### src/rtl/key_scan_165.sv
// Scanner for a cascaded 74HC165 key chain: it loads the chain, shifts it in MSB first,
// and debounces the captured frame into a key map with per-key press pulses.
module key_scan_165 #(
    parameter int CLK_DIV  = 300,
    parameter int NBITS    = 16,
    parameter int DEBOUNCE = 4
) (
    input  logic             clk,
    input  logic             rst_n,
    input  logic             q7,
    output logic             pl,
    output logic             cp,
    output logic [NBITS-1:0] raw,
    output logic             frame_valid,
    output logic [NBITS-1:0] keys,
    output logic [NBITS-1:0] key_press
);

    localparam int CW = $clog2(CLK_DIV);
    localparam int BW = $clog2(NBITS);
    localparam logic [CW-1:0] CNT_LAST = CW'(CLK_DIV - 1);
    localparam logic [BW-1:0] BIT_LAST = BW'(NBITS - 1);
    localparam logic [3:0]    DEB      = 4'(DEBOUNCE);

    typedef enum logic [2:0] {IDLE, LOAD, LATCH, SAMPLE, CLOCK, DONE} state_t;

    state_t            state_q, state_d;
    logic [CW-1:0]     cnt_q, cnt_d;
    logic [BW-1:0]     bit_q, bit_d;
    logic [NBITS-1:0]  shift_q, shift_d;
    logic [NBITS-1:0]  raw_q, raw_d;
    logic [NBITS-1:0]  keys_q, keys_d;
    logic [NBITS-1:0]  kp_q, kp_d;
    logic [3:0]        stable_q, stable_d;
    logic              pl_q, pl_d;
    logic              cp_q, cp_d;
    logic              fv_q, fv_d;
    logic              tick;

    assign tick = (cnt_q == CNT_LAST);

    always_comb begin
        cnt_d    = tick ? '0 : cnt_q + 1'b1;
        state_d  = state_q;
        bit_d    = bit_q;
        shift_d  = shift_q;
        raw_d    = raw_q;
        keys_d   = keys_q;
        kp_d     = '0;
        stable_d = stable_q;
        fv_d     = 1'b0;
        if (tick) begin
            case (state_q)
                IDLE: begin
                    bit_d   = '0;
                    state_d = LOAD;
                end
                LOAD:  state_d = LATCH;
                LATCH: state_d = SAMPLE;
                SAMPLE: begin
                    // Sampled before cp rises, so the chain still presents this bit.
                    shift_d = {shift_q[NBITS-2:0], q7};
                    state_d = (bit_q == BIT_LAST) ? DONE : CLOCK;
                end
                CLOCK: begin
                    bit_d   = bit_q + 1'b1;
                    state_d = SAMPLE;
                end
                DONE: begin
                    raw_d = shift_q;
                    fv_d  = 1'b1;
                    if (shift_q != raw_q)
                        stable_d = 4'd1;
                    else if (stable_q != DEB)
                        stable_d = stable_q + 4'd1;
                    if (stable_d == DEB) begin
                        keys_d = ~shift_q;
                        kp_d   = ~shift_q & ~keys_q;
                    end
                    state_d = IDLE;
                end
                default: state_d = IDLE;
            endcase
        end
        // Strobes follow the registered state, so pl and cp change on the same edge as the FSM.
        pl_d = (state_d != LOAD);
        cp_d = (state_d == CLOCK);
    end

    always_ff @(posedge clk or negedge rst_n) begin
        if (!rst_n) begin
            state_q  <= IDLE;
            cnt_q    <= '0;
            bit_q    <= '0;
            shift_q  <= '1;
            raw_q    <= '1;
            keys_q   <= '0;
            kp_q     <= '0;
            stable_q <= '0;
            pl_q     <= 1'b1;
            cp_q     <= 1'b0;
            fv_q     <= 1'b0;
        end else begin
            state_q  <= state_d;
            cnt_q    <= cnt_d;
            bit_q    <= bit_d;
            shift_q  <= shift_d;
            raw_q    <= raw_d;
            keys_q   <= keys_d;
            kp_q     <= kp_d;
            stable_q <= stable_d;
            pl_q     <= pl_d;
            cp_q     <= cp_d;
            fv_q     <= fv_d;
        end
    end

    assign pl          = pl_q;
    assign cp          = cp_q;
    assign raw         = raw_q;
    assign frame_valid = fv_q;
    assign keys        = keys_q;
    assign key_press   = kp_q;

endmodule

### config.mk
export PLATFORM = ihp-sg13g2
export DESIGN_NAME = key_scan_165
export DESIGN_NICKNAME = d
export VERILOG_FILES = /design/src/rtl/key_scan_165.sv
export SDC_FILE = /design/constraint.sdc
export NUM_CORES = 1
export LEC_CHECK = 0
export ABC_AREA = 1
export BUFFER_PORTS_ARGS = -buffer_cell sg13g2_buf_2
export CAP_MARGIN = 30
export CORE_MARGIN = 20
export CORE_UTILIZATION = 61
export CTS_CLUSTER_SIZE = 4
export DETAILED_ROUTE_END_ITERATION = 16
export PLACE_DENSITY_LB_ADDON = 0.3
export SYNTH_ARGS = -nofsm -noshare
export SYNTH_HDL_FRONTEND = slang
export SYNTH_SLANG_ARGS = --single-unit
### constraint.sdc
create_clock -name clk -period 2.2 [get_ports clk]
set_input_delay 0 -clock clk [delete_from_list [all_inputs] [get_ports clk]]
set_output_delay 0 -clock clk [all_outputs]
set_load 0.005 [all_outputs]
==> reports/qor.txt <==
Post-synthesis sequential area ratio - 0.625
GRT Residual Overflow - 0
Filler instances - 470
Top post-synthesis cells by area - dfrbpq_1, nand2_1, xnor2_1
Mapped Area - 0.00682 sq mm
CP endpoint kind - flop
Largest net degree at the start of global routing - 17
Port-buffer cells - 53
Pins over their fanout limit - 1
# nets final - 463
Synthesis-stage register bit count - 87
Row cnt - 27
Synthesized net count - 371
Max Cap Viol - 0
Initial antenna violation count - 0
CP required - 2.40 ns
Reg clk slew, reported paths - 0.03 ns
Worst-Margin Slew - 0.263 ns
Clk pwr share - 0.307
Post-CTS Setup Inserts - 0
Die area - 0.0212 sq mm
Post-DRT Antenna Nets - 0
Lkg Pwr - 0.229 uW
Per-cell routed wire length - 22.2 microns
DPL Wire Length - 8060 microns
Later-pin clock latency in the skew report - 0.33 ns
Initial Util - 0.636
IO Count - 54
Die extent in x - 146 microns
Hold buffers post-CTS - 2
Clock tree from TritonCTS - done
Setup violations, final - 0
Synth Instances - 368
CTS buffer count - 17
Final Max Slew Viols - 0
RSZ-0062 raised after global routing - no
Part of the power in registers - 0.684
Comb pwr share - 0.009
Cts repair resizes - 0
Cell Count Post-Placement - 439
DR vias - 2669
Psw - 413 uW
Gpl congestion - 0.500
Vias/cell - 5.72
DR DRC count - 0
Final period util - 0.689
CTS sink count - 87
P&R area growth vs syn - 14.9%
CP max FO - 8
Setup TNS Final - 0 ns
Yosys top cell by area - dfrbpq_1
Top-area cell type share of the netlist area - 0.625
N_taps - 0
Internal power - 2690 uW
Finished Layout Cells - 467
Final WL - 10400 microns
H-tree depth reported by CTS - 4
Synth Warn # - 1
Mux cell area share after synthesis - 0.0239
Min cycle time layout - 1.52 ns
HP Class - in2reg
Largest family of logic cells by synthesized area - simple AND/OR/NAND/NOR gates
Max-slew headroom - 0.895
Die H - 146 microns
Worst hold stages - 3
Share of post-route cells with drive strength above 1 - 0.193
Gr usage total - 0.0697
Failing checks - fanout limit
Hold Fails Final Rpt - 0
Main flop type after synthesis - dfrbpq_1
Root Driver - buf_4
Compound-gate portion of the synthesized area - 0.0535
Cell area power density - 397 mW/mm^2
XOR/XNOR share of the synthesized area - 0.0490
Crit Path Category - reg2reg
Area after DPL - 0.00736 sq mm
Post-synthesis simple-gate area fraction - 0.191
Final instance area - 0.00783 sq mm
Worst Reg-to-Reg Cells - 8
Initial DRC count - 118
Fin util - 0.730
Clk buf depth - 2
Core area - 0.0107 sq mm
Drt pass-1 iters - 4
F_max - 0.660 GHz
Vias in the first global route - 2760
Antenna Cells - 0
Startpoint Class - flop
First-pass GRT wire length - 16900 microns
Outcome - finished with violations
Sw frac - 0.133
CP arrival - 1.71 ns
Clock Skews - 0.00536 ns
Peak supply drop - 0.00934 V
Netlist cell types - 26
Post-synthesis average cell area - 18.5 sq um
## power by group through the flow
stage / logic (uW) / registers [uW] / clock network, uW
2_1_floorplan: 0.0321 / 2150 / 0
3_3_place_gp: 25.3 / 2150 / 0
3_5_place_dp: 25.8 / 2150 / 0
4_1_cts: 28.0 / 2130 / 965
5_1_grt: 30.3 / 2120 / 1030
6_report: 27.4 / 2130 / 953
## worst max-delay path, stage by stage, from the launching register on
cell and delay (ns):
dfrbpq_1 0.20, inv_1 0.09, nor3_1 0.13, nand3_1 0.18
nor2_2 0.13, buf_1 0.18, buf_1 0.19, nand4_1 0.17
nor2_1 0.10
## layer usage
metal,GRT usage,wire length [microns],vias to the layer above
Metal5,0,12,-
Metal4,0,165,3
Metal2,0.179,5740,1180
Metal3,0.109,4460,46
Metal1,-,-,1440
## worst paths after layout
path | to | from | slack [ns]
worst max-delay path | key_press[9]$_DFF_PN0_ | state_q[2]$_DFF_PN0_ | 0.68
worst min-delay path | shift_q[0]$_DFFE_PN1P_ | q7 | 0.18
worst max register to register | key_press[9]$_DFF_PN0_ | state_q[2]$_DFF_PN0_ | 0.68
worst min register to register | key_press[4]$_DFF_PN0_ | keys[4]$_DFFE_PN0P_ | 0.27
max in group asynchronous | keys[8]$_DFFE_PN0P_ | rst_n | 1.29
min in group asynchronous | keys[15]$_DFFE_PN0P_ | rst_n | 0.22
## flip-flops by register name (all words and copies together), names as in the netlist
register and cells:
bit_q 4, cnt_q 9, cp 1, frame_valid 1, key_press 16, keys 16, pl 1, raw 16
shift_q 16, stable_q 4, state_q 3
## synth_stat cells (2+ instances only)
cell type and number:
a21oi_1 9, buf_1 8, buf_2 2, buf_4 2, dfrbpq_1 87, inv_1 36, inv_2 3, mux2_1 9
nand2_1 69, nand2_2 13, nand2b_1 2, nand3_1 6, nand4_1 16, nor2_1 35, nor2b_1 4, nor3_1 6
nor3_2 2, o21ai_1 30, xnor2_1 22
## cell usage in the layout, fill, tap and decap left out
master / synthesis / layout
o21ai_1: 30 / 30
a22oi_1: 1 / 1
nor2_2: 1 / 1
a21oi_1: 9 / 9
dlygate4sd3_1: 0 / 2
buf_2: 2 / 54
nor3_2: 2 / 2
dfrbpq_1: 87 / 87
nand2b_1: 2 / 2
nand4_1: 16 / 16
or3_1: 1 / 1
inv_2: 3 / 3
xnor2_1: 22 / 22
mux2_1: 9 / 9
nand2_2: 13 / 13
nor3_1: 6 / 6
inv_1: 36 / 45
buf_8: 1 / 16
nor2_1: 35 / 35
buf_1: 8 / 31
xor2_1: 1 / 1
nor2b_1: 4 / 4
buf_4: 2 / 1
and3_1: 1 / 1
nand2_1: 69 / 69
nand3_1: 6 / 6
## through the flow
step | hold WS, ns | total power (uW) | setup WS, ns
after global routing | 0.161 | 3180 | 0.517
final | 0.179 | 3110 | 0.684
after floorplan | 0.0817 | 2150 | 1.04
after detailed placement | 0.144 | 2170 | 0.697
after global placement | 0.144 | 2170 | 0.765
after CTS | 0.159 | 3120 | 0.673
## layout make-up
type,count,area (sq um),area share
Multi-Input combinational cell,228,2160,0.276
Sequential cell,87,4260,0.544
Timing Repair Buffer,87,748,0.0954
Clock inverter,9,49.0,0.00625
Clock buffer,17,392,0.0500
Inverter,39,218,0.0278
## logic make-up (layout without fill, tap and decap cells)
| group | Yosys count | after routing |
|---|---|---|
| buffers and inverters | 53 | 152 |
| and+or+nand+nor | 156 | 156 |
| xor gates and xnor gates | 23 | 23 |
| DFF | 87 | 87 |
| muxes | 9 | 9 |
| AOI/OAI and AO/OA | 40 | 40 |
(Power assumes the default switching activity.)
